File: config.mk
export PLATFORM = ihp-sg13g2
export DESIGN_NAME = tnn_serial_neuron
export DESIGN_NICKNAME = d
export VERILOG_FILES = /design/src/rtl/tnn_pkg.sv /design/src/rtl/tnn_lane_mac.sv /design/src/rtl/tnn_serial_neuron.sv
export SDC_FILE = /design/constraint.sdc
export NUM_CORES = 1
export LEC_CHECK = 0
export ABC_AREA = 0
export BUFFER_PORTS_ARGS = -buffer_cell sg13g2_buf_2
export CORE_AREA = 18 18 146 111
export DETAILED_ROUTE_END_ITERATION = 8
export DIE_AREA = 0 0 164 129
export PLACE_DENSITY = 0.68
export SETUP_SLACK_MARGIN = 0.4
export SYNTH_ARGS = -nofsm -noshare
export SYNTH_HDL_FRONTEND = slang
export SYNTH_SLANG_ARGS = --single-unit
File: constraint.sdc
create_clock -name clk -period 1.65 [get_ports clk]
set_clock_uncertainty 0.15 [all_clocks]
set_input_delay 0.165 -clock clk [delete_from_list [all_inputs] [get_ports clk]]
set_output_delay 0.165 -clock clk [all_outputs]
set_load 0.005 [all_outputs]
File: src/rtl/tnn_pkg.sv
// Shared definitions for the ternary neural-network datapath: weight codes,
// accumulator sizing and the serial neuron's FSM states.
package tnn_pkg;

    localparam logic [1:0] W_ZERO = 2'b00;
    localparam logic [1:0] W_POS  = 2'b01;
    localparam logic [1:0] W_NEG  = 2'b11;
    localparam logic [1:0] W_RSV  = 2'b10;

    typedef enum logic [1:0] {
        ST_IDLE  = 2'd0,
        ST_ACCUM = 2'd1,
        ST_DONE  = 2'd2
    } tnn_state_e;

    // Magnitude of N_IN full-scale products plus one bit for the sign.
    function automatic int tnn_acc_w(input int n_in, input int in_w);
        return in_w + $clog2(n_in + 1) + 1;
    endfunction

endpackage

File: src/rtl/tnn_lane_mac.sv
// Combinational ternary multiply-accumulate across one beat of LANES features.
// Masked-off lanes and reserved weight codes contribute nothing to the sum.
module tnn_lane_mac
    import tnn_pkg::*;
#(
    parameter int LANES = 1,
    parameter int IN_W  = 2,
    parameter int ACC_W = 6
) (
    input  logic [LANES*IN_W-1:0]  x,
    input  logic [2*LANES-1:0]     w,
    input  logic [LANES-1:0]       lane_en,
    output logic signed [ACC_W-1:0] psum,
    output logic                   rsv
);

    always_comb begin
        psum = '0;
        rsv  = 1'b0;
        for (int l = 0; l < LANES; l++) begin
            if (lane_en[l]) begin
                case (w[2*l +: 2])
                    W_POS:   psum = psum + $signed({{(ACC_W-IN_W){1'b0}}, x[l*IN_W +: IN_W]});
                    W_NEG:   psum = psum - $signed({{(ACC_W-IN_W){1'b0}}, x[l*IN_W +: IN_W]});
                    W_RSV:   rsv  = 1'b1;
                    default: ;
                endcase
            end
        end
    end

endmodule

File: src/rtl/tnn_serial_neuron.sv
// Sequential ternary-weight neuron: captures one vector per handshake, folds it
// LANES features per beat, then holds a registered decision and margin.
module tnn_serial_neuron
    import tnn_pkg::*;
#(
    parameter int N_IN    = 5,
    parameter int IN_W    = 2,
    parameter int LANES   = 1,
    parameter bit TIE_OUT = 1'b0,
    localparam int ACC_W  = tnn_acc_w(N_IN, IN_W)
) (
    input  logic                    clk,
    input  logic                    rst,
    input  logic                    s_valid,
    output logic                    s_ready,
    input  logic [N_IN*IN_W-1:0]    s_data,
    input  logic [2*N_IN-1:0]       s_wgt,
    input  logic [ACC_W-1:0]        s_thr,
    output logic                    m_valid,
    input  logic                    m_ready,
    output logic                    m_bit,
    output logic signed [ACC_W-1:0] m_margin,
    output logic                    m_err
);

    localparam int BEATS  = (N_IN + LANES - 1) / LANES;
    localparam int PAD_N  = BEATS * LANES;
    localparam int DATA_W = PAD_N * IN_W;
    localparam int WGT_W  = 2 * PAD_N;
    localparam int BEAT_W = (BEATS > 1) ? $clog2(BEATS) : 1;
    localparam logic [PAD_N-1:0] VLD_INIT = PAD_N'({N_IN{1'b1}});

    tnn_state_e state_q;
    tnn_state_e state_d;

    logic [DATA_W-1:0]       data_q;
    logic [WGT_W-1:0]        wgt_q;
    logic [PAD_N-1:0]        vld_q;
    logic signed [ACC_W-1:0] thr_q;
    logic signed [ACC_W-1:0] acc_q;
    logic [BEAT_W-1:0]       beat_q;
    logic                    err_q;

    logic                    load;
    logic                    beat_en;
    logic                    last_beat;
    logic signed [ACC_W-1:0] lane_psum;
    logic                    lane_rsv;
    logic signed [ACC_W-1:0] beat_sum;
    logic signed [ACC_W-1:0] margin;
    logic                    margin_pos;
    logic                    margin_zero;
    logic                    decision;

    tnn_lane_mac #(
        .LANES (LANES),
        .IN_W  (IN_W),
        .ACC_W (ACC_W)
    ) u_lane_mac (
        .x       (data_q[LANES*IN_W-1:0]),
        .w       (wgt_q[2*LANES-1:0]),
        .lane_en (vld_q[LANES-1:0]),
        .psum    (lane_psum),
        .rsv     (lane_rsv)
    );

    assign last_beat   = (beat_q == BEAT_W'(BEATS - 1));
    assign beat_sum    = acc_q + lane_psum;
    assign margin      = beat_sum - thr_q;
    assign margin_zero = (margin == '0);
    assign margin_pos  = !margin[ACC_W-1] && !margin_zero;
    assign decision    = margin_pos || (margin_zero && TIE_OUT);

    always_ff @(posedge clk) begin
        if (rst) begin
            state_q <= ST_IDLE;
        end else begin
            state_q <= state_d;
        end
    end

    always_comb begin
        state_d = state_q;
        s_ready = 1'b0;
        m_valid = 1'b0;
        load    = 1'b0;
        beat_en = 1'b0;
        case (state_q)
            ST_IDLE: begin
                s_ready = 1'b1;
                if (s_valid) begin
                    load    = 1'b1;
                    state_d = ST_ACCUM;
                end
            end
            ST_ACCUM: begin
                beat_en = 1'b1;
                if (last_beat) begin
                    state_d = ST_DONE;
                end
            end
            ST_DONE: begin
                m_valid = 1'b1;
                if (m_ready) begin
                    state_d = ST_IDLE;
                end
            end
            default: state_d = ST_IDLE;
        endcase
    end

    // Capture registers shift one beat per cycle so lane 0..LANES-1 always
    // holds the current slice; the valid mask shifts alongside to blank padding.
    always_ff @(posedge clk) begin
        if (rst) begin
            data_q   <= '0;
            wgt_q    <= '0;
            vld_q    <= '0;
            thr_q    <= '0;
            acc_q    <= '0;
            beat_q   <= '0;
            err_q    <= 1'b0;
            m_bit    <= 1'b0;
            m_margin <= '0;
            m_err    <= 1'b0;
        end else if (load) begin
            data_q <= DATA_W'(s_data);
            wgt_q  <= WGT_W'(s_wgt);
            vld_q  <= VLD_INIT;
            thr_q  <= s_thr;
            acc_q  <= '0;
            beat_q <= '0;
            err_q  <= 1'b0;
        end else if (beat_en) begin
            data_q <= data_q >> (LANES * IN_W);
            wgt_q  <= wgt_q >> (2 * LANES);
            vld_q  <= vld_q >> LANES;
            acc_q  <= beat_sum;
            beat_q <= beat_q + BEAT_W'(1);
            err_q  <= err_q | lane_rsv;
            if (last_beat) begin
                m_bit    <= decision;
                m_margin <= margin;
                m_err    <= err_q | lane_rsv;
            end
        end
    end

endmodule

Word-level counts from Yosys, hierarchy flattened. Cells that the tools add are included.

Bits in registers: 51. Word-level logic and storage cells: 54. Output and inout port bits: 10. Bits of input ports: 30.

Equality and inequality tests: 9. Bitwise logic cells: 2. Add/sub/neg operators: 4. Reductions and logical operators: 9. Muxes and demuxes: 19.

Operator list (count): $mux 10 (4); $pmux 6 s2 (1); $mux 5 (2); $mux 1 (7); $add 6x6->6 (1); $eq 2x2->1 const B (3); $logic_not 6->1 (1); $mux 2 (3); $mux 6 (1); $ne 2x2->1 const B (3); $pmux 2 s3 (1); $reduce_and 3->1 (2); $sub 6x6->6 (1); $eq 2x1->1 const B (2); $add 3x1->3 const B (1); $eq 3x3->1 const B (1); $sub 1x2->3 const A (1); $logic_not 1->1 (2); $logic_not 2->1 (1); $reduce_bool 2->1 (1); $reduce_or 2->1 (1); $logic_and 1x1->1 (1); $not 1->1 (1); $or 1x1->1 (1).

Logic depth before layout (Yosys ltp). Gate-level depths: netlist of run 1.

Word-level depth: 8. Gate-level depth with buffers: 10. Depth with buffers taken out: 9.

By module. A second synthesis of run 1 with hierarchy kept.

Cells, all modules: 324. Area total of the unflattened synthesis: 5068.7 um^2.

By module, submodules not included: tnn_serial_neuron (sequential area each 2498.4 um^2, instances 1, area an instance 4958.0 um^2, cells each 312); tnn_lane_mac (sequential area each 0.0 um^2, instances 1, area an instance 110.7 um^2, cells each 12).

Least setup slack after synthesis of run 1. No wires, ideal clock.

Kind: reg-to-reg. Start point: register wgt_q[0]. End point: register m_bit. Required time: 1362 ps. Clock period less this slack: 1781 ps. Path buffers: 1. Data arrival time: 1493 ps. Library setup time: 138 ps. Stages on the path, launching flop included: 11. Setup slack: -131 ps. Path through: dfrbpq_1 > and2_1 > buf_4 > and2_1 > a221oi_1 > mux2_2 > nand3_1 > a21oi_1 > nor3_1 > mux2_1 > a221oi_1.

Word-level cells in the longest chain between the ends: 8. Elaborated cells between the ends (all ways): 10. Those cells by class: add/sub: 2; eq/ne: 2; mux: 2; reduce/logical: 4.

RTL lines: start: declaration (RTL line tnn_serial_neuron.sv:37) `logic [WGT_W-1:0] wgt_q;`; start signal: assignment (RTL line tnn_serial_neuron.sv:128) `wgt_q <= WGT_W'(s_wgt);`; start signal: assignment (RTL line tnn_serial_neuron.sv:136) `wgt_q <= wgt_q >> (2 * LANES);`; $eq 2x2->1 / $eq 2x1->1 (equally long branches) (RTL line tnn_lane_mac.sv:22) `case (w[2*l +: 2])`; $pmux 6 s2 * (RTL line tnn_lane_mac.sv:22); $mux 6 * (RTL line tnn_lane_mac.sv:21) `if (lane_en[l]) begin`; $add 6x6->6 * (RTL line tnn_serial_neuron.sv:68) `assign beat_sum = acc_q + lane_psum;`; $sub 6x6->6 * (RTL line tnn_serial_neuron.sv:69) `assign margin = beat_sum - thr_q;`; $logic_not 6->1 (RTL line tnn_serial_neuron.sv:70) `assign margin_zero = (margin == '0);`; $logic_not 1->1 (RTL line tnn_serial_neuron.sv:71) `assign margin_pos = !margin[ACC_W-1] && !margin_zero;`; $logic_and 1x1->1 * (RTL line tnn_serial_neuron.sv:71); end signal: assignment (RTL line tnn_serial_neuron.sv:142) `m_bit <= decision;`; end: declaration (RTL line tnn_serial_neuron.sv:21) `output logic m_bit,`.

Every way passes the cells marked *; elsewhere a longest branch is shown, timed or not. A chain may end at the register's enable or synchronous reset.

Worst setup path in the final report of run 1.
Start point: register acc_q[1]. End point: register m_bit.

Word-level cells in the longest chain between the ends: 5. Elaborated cells between the ends (all ways): 6. Those cells by class: add/sub: 2; reduce/logical: 4.

RTL lines: start: declaration (RTL line tnn_serial_neuron.sv:40) `logic signed [ACC_W-1:0] acc_q;`; start signal: assignment (RTL line tnn_serial_neuron.sv:138) `acc_q <= beat_sum;`; $add 6x6->6 * (RTL line tnn_serial_neuron.sv:68); $sub 6x6->6 * (RTL line tnn_serial_neuron.sv:69); $logic_not 6->1 (RTL line tnn_serial_neuron.sv:70); $logic_not 1->1 (RTL line tnn_serial_neuron.sv:71); $logic_and 1x1->1 * (RTL line tnn_serial_neuron.sv:71).

Marked as above.

==> summary.md, run 1 <==
| Metric | Value |
|---|---|
| Result of the run | `finished, violations left` |
| Violations in the final reports | `negative setup slack` |
| Combinational family with the most area after synthesis | `simple AND/OR/NAND/NOR gates` |
| Htree depth | `3` |
| Register area | `2510 µm²` |
| Multi-input gate area | `2510 µm²` |
| Number of max-cap violations | `0` |
| Number of global-route vias before repair | `2828` |
| Via count | `2836` |
| Number of standard-cell rows in the floorplan | `24` |
| Final core utilization | `0.609` |
| Mux share of post-synthesis cell area | `0.00739` |
| Later-pin clock latency in the skew report | `0.24 ns` |
| Worst-path maximum fanout | `7` |
| Shortest period the worst path allows | `1.82 ns` |
| Antenna cell count | `0` |
| Clock tree from TritonCTS | `done` |
| CTS clock-pin slew for the worst setup and hold paths | `0.05 ns` |
| Routed wl Metal3 | `4790 µm` |
| Portion of the clock cycle consumed by the worst path in the final layout | `1.10` |
| Final Net Count | `551` |
| Reg2reg setup slack | `-0.17 ns` |
| First-pass GRT wire length | `16900 µm` |
| CP required | `1.60 ns` |
| Number of buffers on the longest clock path | `2` |
| Number of CTS-inserted buffers | `9` |
| Hold path depth | `3` |
| Synthesized area per cell | `15.5 µm²` |
| Placeable core region | `11600 µm²` |
| Chip Height | `129 µm` |
| Total power per unit cell area | `367 nW/µm²` |
| Sort of element at the end of the critical path | `flip-flop` |
| Final-layout fill cell count | `616` |
| Worst reg2reg path depth | `10` |
| Detailed-routing wirelength on Metal2 | `5760 µm` |
| Wire per inst | `20.9 µm` |
| Total routed wirelength | `10900 µm` |
| Tightest Pin Transition | `0.308 ns` |
| Worst Setup Start Kind | `flip-flop` |
| Number of max-fanout violations in the final report | `0` |
| Final Hold Vio Count | `0` |
| Hold path start | `s_wgt[1]` |
| Total GRT Usage | `0.0713` |
| Min-delay worst type | `in2reg` |
| Setup Crit Path Kind | `reg2reg` |
| Violation count after the first detailed-route iteration | `148` |
| Critical Path AT | `1.77 ns` |
| Remaining global-route overflow | `0` |
| Sum Neg Setup Slack | `-0.610 ns` |
| Post-synthesis share of cell area spent on and, or, nand and nor gates | `0.249` |
| Worst ir drop on vdd | `0.00303 V` |
| I/O pin count | `40` |
| Synth warnings | `1` |
| Worst-path cell chain | `buf_2 > xor2_1 > a221oi_1 > buf_2 > mux2_2 > nand3_1 > a21oi_2 > nor3_2 > mux2_1 > a221oi_1` |
| Origin of the critical flop-to-flop path | `acc_q[1]$_SDFFE_PP0P_` |
| Maximum number of pins on one net before global-route repair | `9` |
| Initial antenna violation count | `0` |
| RSZ-0062 raised after global routing | `yes` |
| Count of different cell masters after synthesis | `33` |
| DP HPWL | `7840 µm` |
| Number of tap instances | `0` |
| Leakage power figure | `321 nW` |
| Synthesis-stage register bit count | `51` |
| Final routed DRC violation total | `0` |
| Upper clock frequency limit | `550 MHz` |
| Number of instances in the synthesized netlist | `332` |
| IO Port Bufs | `39` |
| Clock root buffer | `sg13g2_buf_4` |
| Max-slew violation count | `0` |
| Number of clock sinks seen by CTS | `51` |
| Maximum single-stage delay on the critical path | `0.22 ns` |
| Commonest non-fill, non-tap cell in the layout | `sg13g2_buf_2` |
| Number of iterations in the first detailed-routing pass | `4` |
| Xor and xnor fraction of the mapped netlist area | `0.0620` |
| Layout overhead on the synthesized area | `37.0%` |
| Final worst slack | `-0.169 ns` |
| Worst reg2reg endpoint | `m_bit$_SDFFE_PP0P_` |
| Synthesized area | `5150 µm²` |
| Compound-gate portion of the synthesized area | `0.149` |
| DIE AREA | `21200 µm²` |
| Die width | `164 µm` |
| Worst Setup SP | `acc_q[1]$_SDFFE_PP0P_` |
| Slowest stage cell, crit path | `sg13g2_mux2_2` |
| Commonest cells after routing, fill and taps aside | `sg13g2_buf_2 (60), sg13g2_buf_1 (59), sg13g2_nand2_1 (51), sg13g2_tiehi (51), sg13g2_dfrbpq_1 (46)` |
| Metal4 wire length | `381 µm` |
| Post-route antenna net violation count | `0` |
| RePlAce Congestion | `0.539` |
| Endpoint with the worst hold slack | `wgt_q[1]$_SDFFE_PP0P_` |
| Setup violation total in the final timing report | `5` |
| Fraction of the yosys area taken by sequential cells | `0.485` |
| Highest metal layer with signal wires | `Metal5` |
| Ratio of cells with drive above 1 in the final layout | `0.200` |
| Vias per cell | `5.41` |
| Worst-case headroom to the max-slew limit | `0.877` |
| Starting density of the core | `0.445` |
-- cell type report --
type / instances / area share
multi-input combinational: 253 / 0.355
sequential: 51 / 0.355
timing repair buffer: 148 / 0.209
tie: 51 / 0.0524
clock buffer: 9 / 0.0185
inverter: 7 / 0.00565
clock inverter: 5 / 0.00386
-- worst max-delay path: cells and delay by family (launching register included) --
kind / cells / cell delay [ns]
xor+xnor: 1 / 0.11
flops: 1 / 0.21
mux: 2 / 0.41
buf+inv: 2 / 0.24
simple gates: 2 / 0.19
compound gates: 3 / 0.37
-- where the power goes --
group          total, mW  internal, mW  switching [mW]
Clock              0.489         0.210           0.278
Combinational      0.332         0.163           0.170
Sequential          1.77          1.74          0.0296
Total               2.59          2.11           0.477
-- stage by stage --
| stage | setup slack, ns | total power, mW | std cells | area [µm²] | hold slack [ns] |
|---|---|---|---|---|---|
| after floorplan | -0.0868 | 1.95 | 382 | 5560 | 0.116 |
| after global placement | -0.148 | 2.05 | 470 | 6210 | 0.137 |
| after detailed placement | -0.181 | 2.05 | 470 | 6210 | 0.141 |
| after CTS | -0.131 | 2.58 | 512 | 6860 | 0.000150 |
| after global routing | -0.287 | 2.70 | 524 | 7060 | 0.000134 |
| final | -0.169 | 2.59 | 524 | 7060 | 0.0327 |
-- synthesized netlist by cell type --
library cell     number  area share
sg13g2_xor2_1         7       0.020
sg13g2_o21ai_1       11       0.019
sg13g2_nor4_1         4      0.0084
sg13g2_inv_1          7      0.0074
sg13g2_nor2b_1        5      0.0088
sg13g2_or3_1          2      0.0049
sg13g2_mux2_2         1      0.0039
sg13g2_a21o_1         1      0.0025
sg13g2_nand3_1       13       0.023
sg13g2_buf_1         13       0.018
sg13g2_tiehi          1      0.0014
sg13g2_nor2_2         1      0.0021
sg13g2_nor3_1         9       0.016
sg13g2_nand3b_1       4      0.0099
sg13g2_or4_1          2      0.0056
sg13g2_and4_2         3      0.0095
sg13g2_mux2_1         1      0.0035
sg13g2_nor2_1        34       0.048
sg13g2_buf_4          5       0.014
sg13g2_and4_1         1      0.0028
sg13g2_nand2b_1       6       0.011
sg13g2_a221oi_1       2      0.0056
sg13g2_and2_1         8       0.014
sg13g2_a22oi_1       22       0.046
sg13g2_dfrbpq_1      51        0.48
sg13g2_buf_2          1      0.0018
sg13g2_buf_8          1      0.0046
sg13g2_or2_1          1      0.0018
sg13g2_xnor2_1       15       0.042
sg13g2_nand4_1        2      0.0042
sg13g2_nand2_1       53       0.075
sg13g2_a21oi_1       43       0.076
sg13g2_and3_1         2      0.0049
-- timing repair --
item,in CTS,in global routing
gates resized for setup,16,23
setup buffers,5,10
hold endpoints to repair,22,2
gates cloned,0,0
hold buffers,23,2
setup endpoints to repair,35,36
pin swaps,11,19
-- state kept, by name (all words and copies together) (netlist names), 2 cells and up --
register,flops
state_q,2
data_q,10
beat_q,3
m_margin,6
wgt_q,10
vld_q,5
thr_q,6
acc_q,6
-- routing by layer --
layer | vias to the layer above | global-route usage
Metal5 | - | 0
Metal4 | 2 | 0.000671
Metal3 | 81 | 0.118
Metal2 | 1237 | 0.174
Metal1 | 1516 | -
-- logic make-up (layout without fill, tap and decap cells) --
family,after synthesis,count (layout)
AOI/OAI and AO/OA,79,79
xor gates and xnor gates,22,22
buffers and inverters,27,169
DFF,51,51
muxes,2,2
other,1,51
and+or+nand+nor,150,150
-- how the worst max path moves through the flow --
stage | endpoint | cells past startpoint
after floorplan | m_bit$_SDFFE_PP0P_ | 10
after global placement | m_bit$_SDFFE_PP0P_ | 12
after detailed placement | m_bit$_SDFFE_PP0P_ | 10
after CTS | m_margin[3]$_SDFFE_PP0P_ | 12
after global routing | m_bit$_SDFFE_PP0P_ | 11
final | m_bit$_SDFFE_PP0P_ | 10
(Power assumes the default switching activity.)
==> run 2, diff against run 1 <==
Settings changed: CELL_PAD_IN_SITES_DETAIL_PLACEMENT set to 1, CELL_PAD_IN_SITES_GLOBAL_PLACEMENT set to 1, CORE_AREA 18 18 146 111 to 18 18 154 116, DIE_AREA 0 0 164 129 to 0 0 172 134, PLACE_DENSITY 0.68 to 0.75.
==> run 2 against run 1 <==
The flow still finishes with violations (negative setup slack). Setup slack got worse by 0.25 ns. Count of clock-buffer cells in the layout did not move. Hold slack got worse by 0.025 ns. Clock power rose by 5.5%. Via count rose by 13%. Wire length rose by 34%. Critical path type unchanged. Fmax fell by 12%. Design area rose by 5.6%. Highest routed layer unchanged. Sequential power barely moved.
==> summary.md, run 2 (synthesis results as in run 1) <==
| Metric | Value |
|---|---|
| Most prevalent standard cell on the critical path | `sg13g2_buf_1` |
| Register area | `2510 µm² (about the same)` |
| Final Net Count | `591 (was 551)` |
| First-pass GRT wire length | `21200 µm (was 16900 µm)` |
| Number of CTS-inserted buffers | `9 (unchanged)` |
| Later-pin clock latency in the skew report | `0.25 ns (was 0.24 ns)` |
| Commonest non-fill, non-tap cell in the layout | `sg13g2_buf_1 (was sg13g2_buf_2)` |
| Worst-case headroom to the max-slew limit | `0.916 (was 0.877)` |
| Sort of element at the end of the critical path | `flip-flop (unchanged)` |
| IO Port Bufs | `39 (unchanged)` |
| Post-Place Setup Slack | `-0.295 ns (was -0.181 ns)` |
| Number of global-route vias before repair | `3240 (was 2828)` |
| Max-slew violation count | `0 (unchanged)` |
| DP HPWL | `8880 µm (was 7840 µm)` |
| Number of max-fanout violations in the final report | `0 (unchanged)` |
| CP required | `1.61 ns (was 1.60 ns)` |
| Number of max-cap violations | `0 (unchanged)` |
| Portion of the clock cycle consumed by the worst path in the final layout | `1.25 (was 1.10)` |
| Origin of the critical flop-to-flop path | `acc_q[0]$_SDFFE_PP0P_ (was acc_q[1]$_SDFFE_PP0P_)` |
| Final routed DRC violation total | `0 (unchanged)` |
| Upper clock frequency limit | `484 MHz (was 550 MHz)` |
| Starting density of the core | `0.403 (was 0.445)` |
| Hold path start | `s_wgt[0] (was s_wgt[1])` |
| Critical Path AT | `2.03 ns (was 1.77 ns)` |
| Remaining global-route overflow | `0 (unchanged)` |
| Worst Hold Slack | `0.00814 ns (was 0.0327 ns)` |
| Commonest cells after routing, fill and taps aside | `sg13g2_buf_1 (81), sg13g2_buf_2 (75), sg13g2_tiehi (51) (was sg13g2_buf_2 (60), sg13g2_buf_1 (59), sg13g2_nand2_1 (51), sg13g2_tiehi (51), sg13g2_dfrbpq_1 (46))` |
| Setup Crit Path Kind | `reg2reg (unchanged)` |
| Maximum number of pins on one net before global-route repair | `9 (unchanged)` |
| Shortest period the worst path allows | `2.07 ns (was 1.82 ns)` |
| Final worst slack | `-0.418 ns (was -0.169 ns)` |
| Vias per cell | `5.70 (was 5.41)` |
| Largest registers | `data_q (10), wgt_q (10) (unchanged)` |
| Layout overhead on the synthesized area | `44.7% (was 37.0%)` |
| Leakage power figure | `314 nW (was 321 nW)` |
| Wire per inst | `26.0 µm (was 20.9 µm)` |
| Result of the run | `finished, violations left (unchanged)` |
| CTS clock-pin slew for the worst setup and hold paths | `0.06 ns (was 0.05 ns)` |
| DIE AREA | `23000 µm² (was 21200 µm²)` |
| Final Hold Vio Count | `0 (unchanged)` |
| Clock tree from TritonCTS | `done (unchanged)` |
| Die width | `172 µm (was 164 µm)` |
| Final core utilization | `0.583 (was 0.609)` |
| Multi-input gate area | `2570 µm² (was 2510 µm²)` |
| Worst reg2reg endpoint | `m_bit$_SDFFE_PP0P_ (unchanged)` |
| Worst reg2reg path depth | `13 (was 10)` |
| Worst ir drop on vdd | `0.00589 V (was 0.00303 V)` |
| I/O pin count | `40 (unchanged)` |
| Hold path depth | `3 (unchanged)` |
| Clock root buffer | `sg13g2_buf_4 (unchanged)` |
| Number of tap instances | `0 (unchanged)` |
| Post-route antenna net violation count | `0 (unchanged)` |
| RSZ-0062 raised after global routing | `yes (unchanged)` |
| Placeable core region | `12800 µm² (was 11600 µm²)` |
| Total GRT Usage | `0.0811 (was 0.0713)` |
| Violations in the final reports | `negative setup slack (unchanged)` |
| Reg2reg setup slack | `-0.42 ns (was -0.17 ns)` |
| Ratio of cells with drive above 1 in the final layout | `0.243 (was 0.200)` |
| Worst-path maximum fanout | `5 (was 7)` |
| Worst Setup Start Kind | `flip-flop (unchanged)` |
| Number of standard-cell rows in the floorplan | `25 (was 24)` |
| Maximum single-stage delay on the critical path | `0.23 ns (was 0.22 ns)` |
| Setup violation total in the final timing report | `9 (was 5)` |
| Endpoint with the worst hold slack | `wgt_q[0]$_SDFFE_PP0P_ (was wgt_q[1]$_SDFFE_PP0P_)` |
| Violation count after the first detailed-route iteration | `178 (was 148)` |
| Antenna cell count | `0 (unchanged)` |
| Min-delay worst type | `in2reg (unchanged)` |
| Worst-path cell chain | `xor2_1 > buf_2 > or3_1 > nand4_1 > buf_4 > buf_1 > a22oi_1 > or4_1 > a21oi_2 > buf_1 > nand3_1 > nand3b_1 > a221oi_1 (was buf_2 > xor2_1 > a221oi_1 > buf_2 > mux2_2 > nand3_1 > a21oi_2 > nor3_2 > mux2_1 > a221oi_1)` |
| Total power per unit cell area | `360 nW/µm² (was 367 nW/µm²)` |
| Chip Height | `134 µm (was 129 µm)` |
| RePlAce Congestion | `0.485 (was 0.539)` |
| Number of buffers and inverters on the critical path | `4 (was 2)` |
| Initial antenna violation count | `0 (unchanged)` |
| Family of cells with the greatest summed delay on the critical path | `simple AND/OR/NAND/NOR gates (was multiplexers)` |
| Number of iterations in the first detailed-routing pass | `4 (unchanged)` |
| Final-layout fill cell count | `901 (was 616)` |
| Via count | `3212 (was 2836)` |
| Total routed wirelength | `14600 µm (was 10900 µm)` |
| Htree depth | `3 (unchanged)` |
| Tightest Pin Transition | `0.209 ns (was 0.308 ns)` |
| Number of buffers on the longest clock path | `2 (unchanged)` |
| Slowest stage cell, crit path | `sg13g2_dfrbpq_2 (was sg13g2_mux2_2)` |
| Number of clock sinks seen by CTS | `51 (unchanged)` |
==> run 2: cell count changes in the layout (fill, tap and decap cells not counted), sizes merged <==
cell         previous run  this run
buf                   132       171
dlygate4sd3            25        26
==> run 2: worst max-delay path by stage <==
stage / startpoint / cells after the start / end
after global placement: acc_q[1]$_SDFFE_PP0P_ / 10 / m_bit$_SDFFE_PP0P_
after floorplan: wgt_q[0]$_SDFFE_PP0P_ / 10 / m_bit$_SDFFE_PP0P_
after detailed placement: wgt_q[1]$_SDFFE_PP0P_ / 10 / m_bit$_SDFFE_PP0P_
final: acc_q[0]$_SDFFE_PP0P_ / 13 / m_bit$_SDFFE_PP0P_
after global routing: acc_q[0]$_SDFFE_PP0P_ / 18 / m_margin[2]$_SDFFE_PP0P_
after CTS: wgt_q[0]$_SDFFE_PP0P_ / 17 / m_margin[2]$_SDFFE_PP0P_
==> run 2: metal layers <==
metal | vias up | GRT usage | wire (µm)
Metal5 | - | 0 | 20
Metal4 | 2 | 0.000989 | 823
Metal3 | 116 | 0.123 | 6020
Metal2 | 1495 | 0.209 | 7780
Metal1 | 1599 | - | -
==> run 2: cell type report <==
class	instances	share of cell area
multi-input cells	253	0.344
flip-flops and latches	51	0.336
repair buffers	188	0.244
tie cells	51	0.0496
clock buffers	9	0.0175
inverters	7	0.00511
clock inverters	5	0.00365
==> run 2: per-stage QoR <==
stage | instance area, µm² | total power, mW | std cells | setup TNS (ns)
after floorplan | 5560 | 1.95 | 382 | -0.117
after global placement | 6210 | 2.05 | 465 | -0.487
after detailed placement | 6210 | 2.06 | 465 | -0.988
after CTS | 7140 | 2.63 | 545 | -0.964
after global routing | 7460 | 2.78 | 564 | -3.45
final | 7460 | 2.69 | 564 | -2.55
==> run 2: timing repair <==
| action | in CTS | in global routing |
|---|---|---|
| setup buffers | 42 | 17 |
| resized for setup | 19 | 50 |
| pin swaps | 27 | 16 |
| hold endpoints to repair | 23 | 2 |
| hold buffers | 24 | 2 |
| gates cloned | 0 | 0 |
| endpoints found under the setup margin | 15 | 48 |
==> run 2: worst register-to-register path: cells and delay by family, from the launching register on <==
family	cells	stage delay (ns)
flip-flops	1	0.23
buffers and inverters	4	0.40
XOR/XNOR	1	0.16
AND/OR/NAND/NOR	5	0.60
AO/OA/AOI/OAI	3	0.40
==> run 2: where the power goes <==
part	internal [mW]	total (mW)	switching (mW)
Combinational	0.190	0.396	0.206
Sequential	1.74	1.77	0.0346
Clock	0.211	0.516	0.305
Total	2.14	2.69	0.546
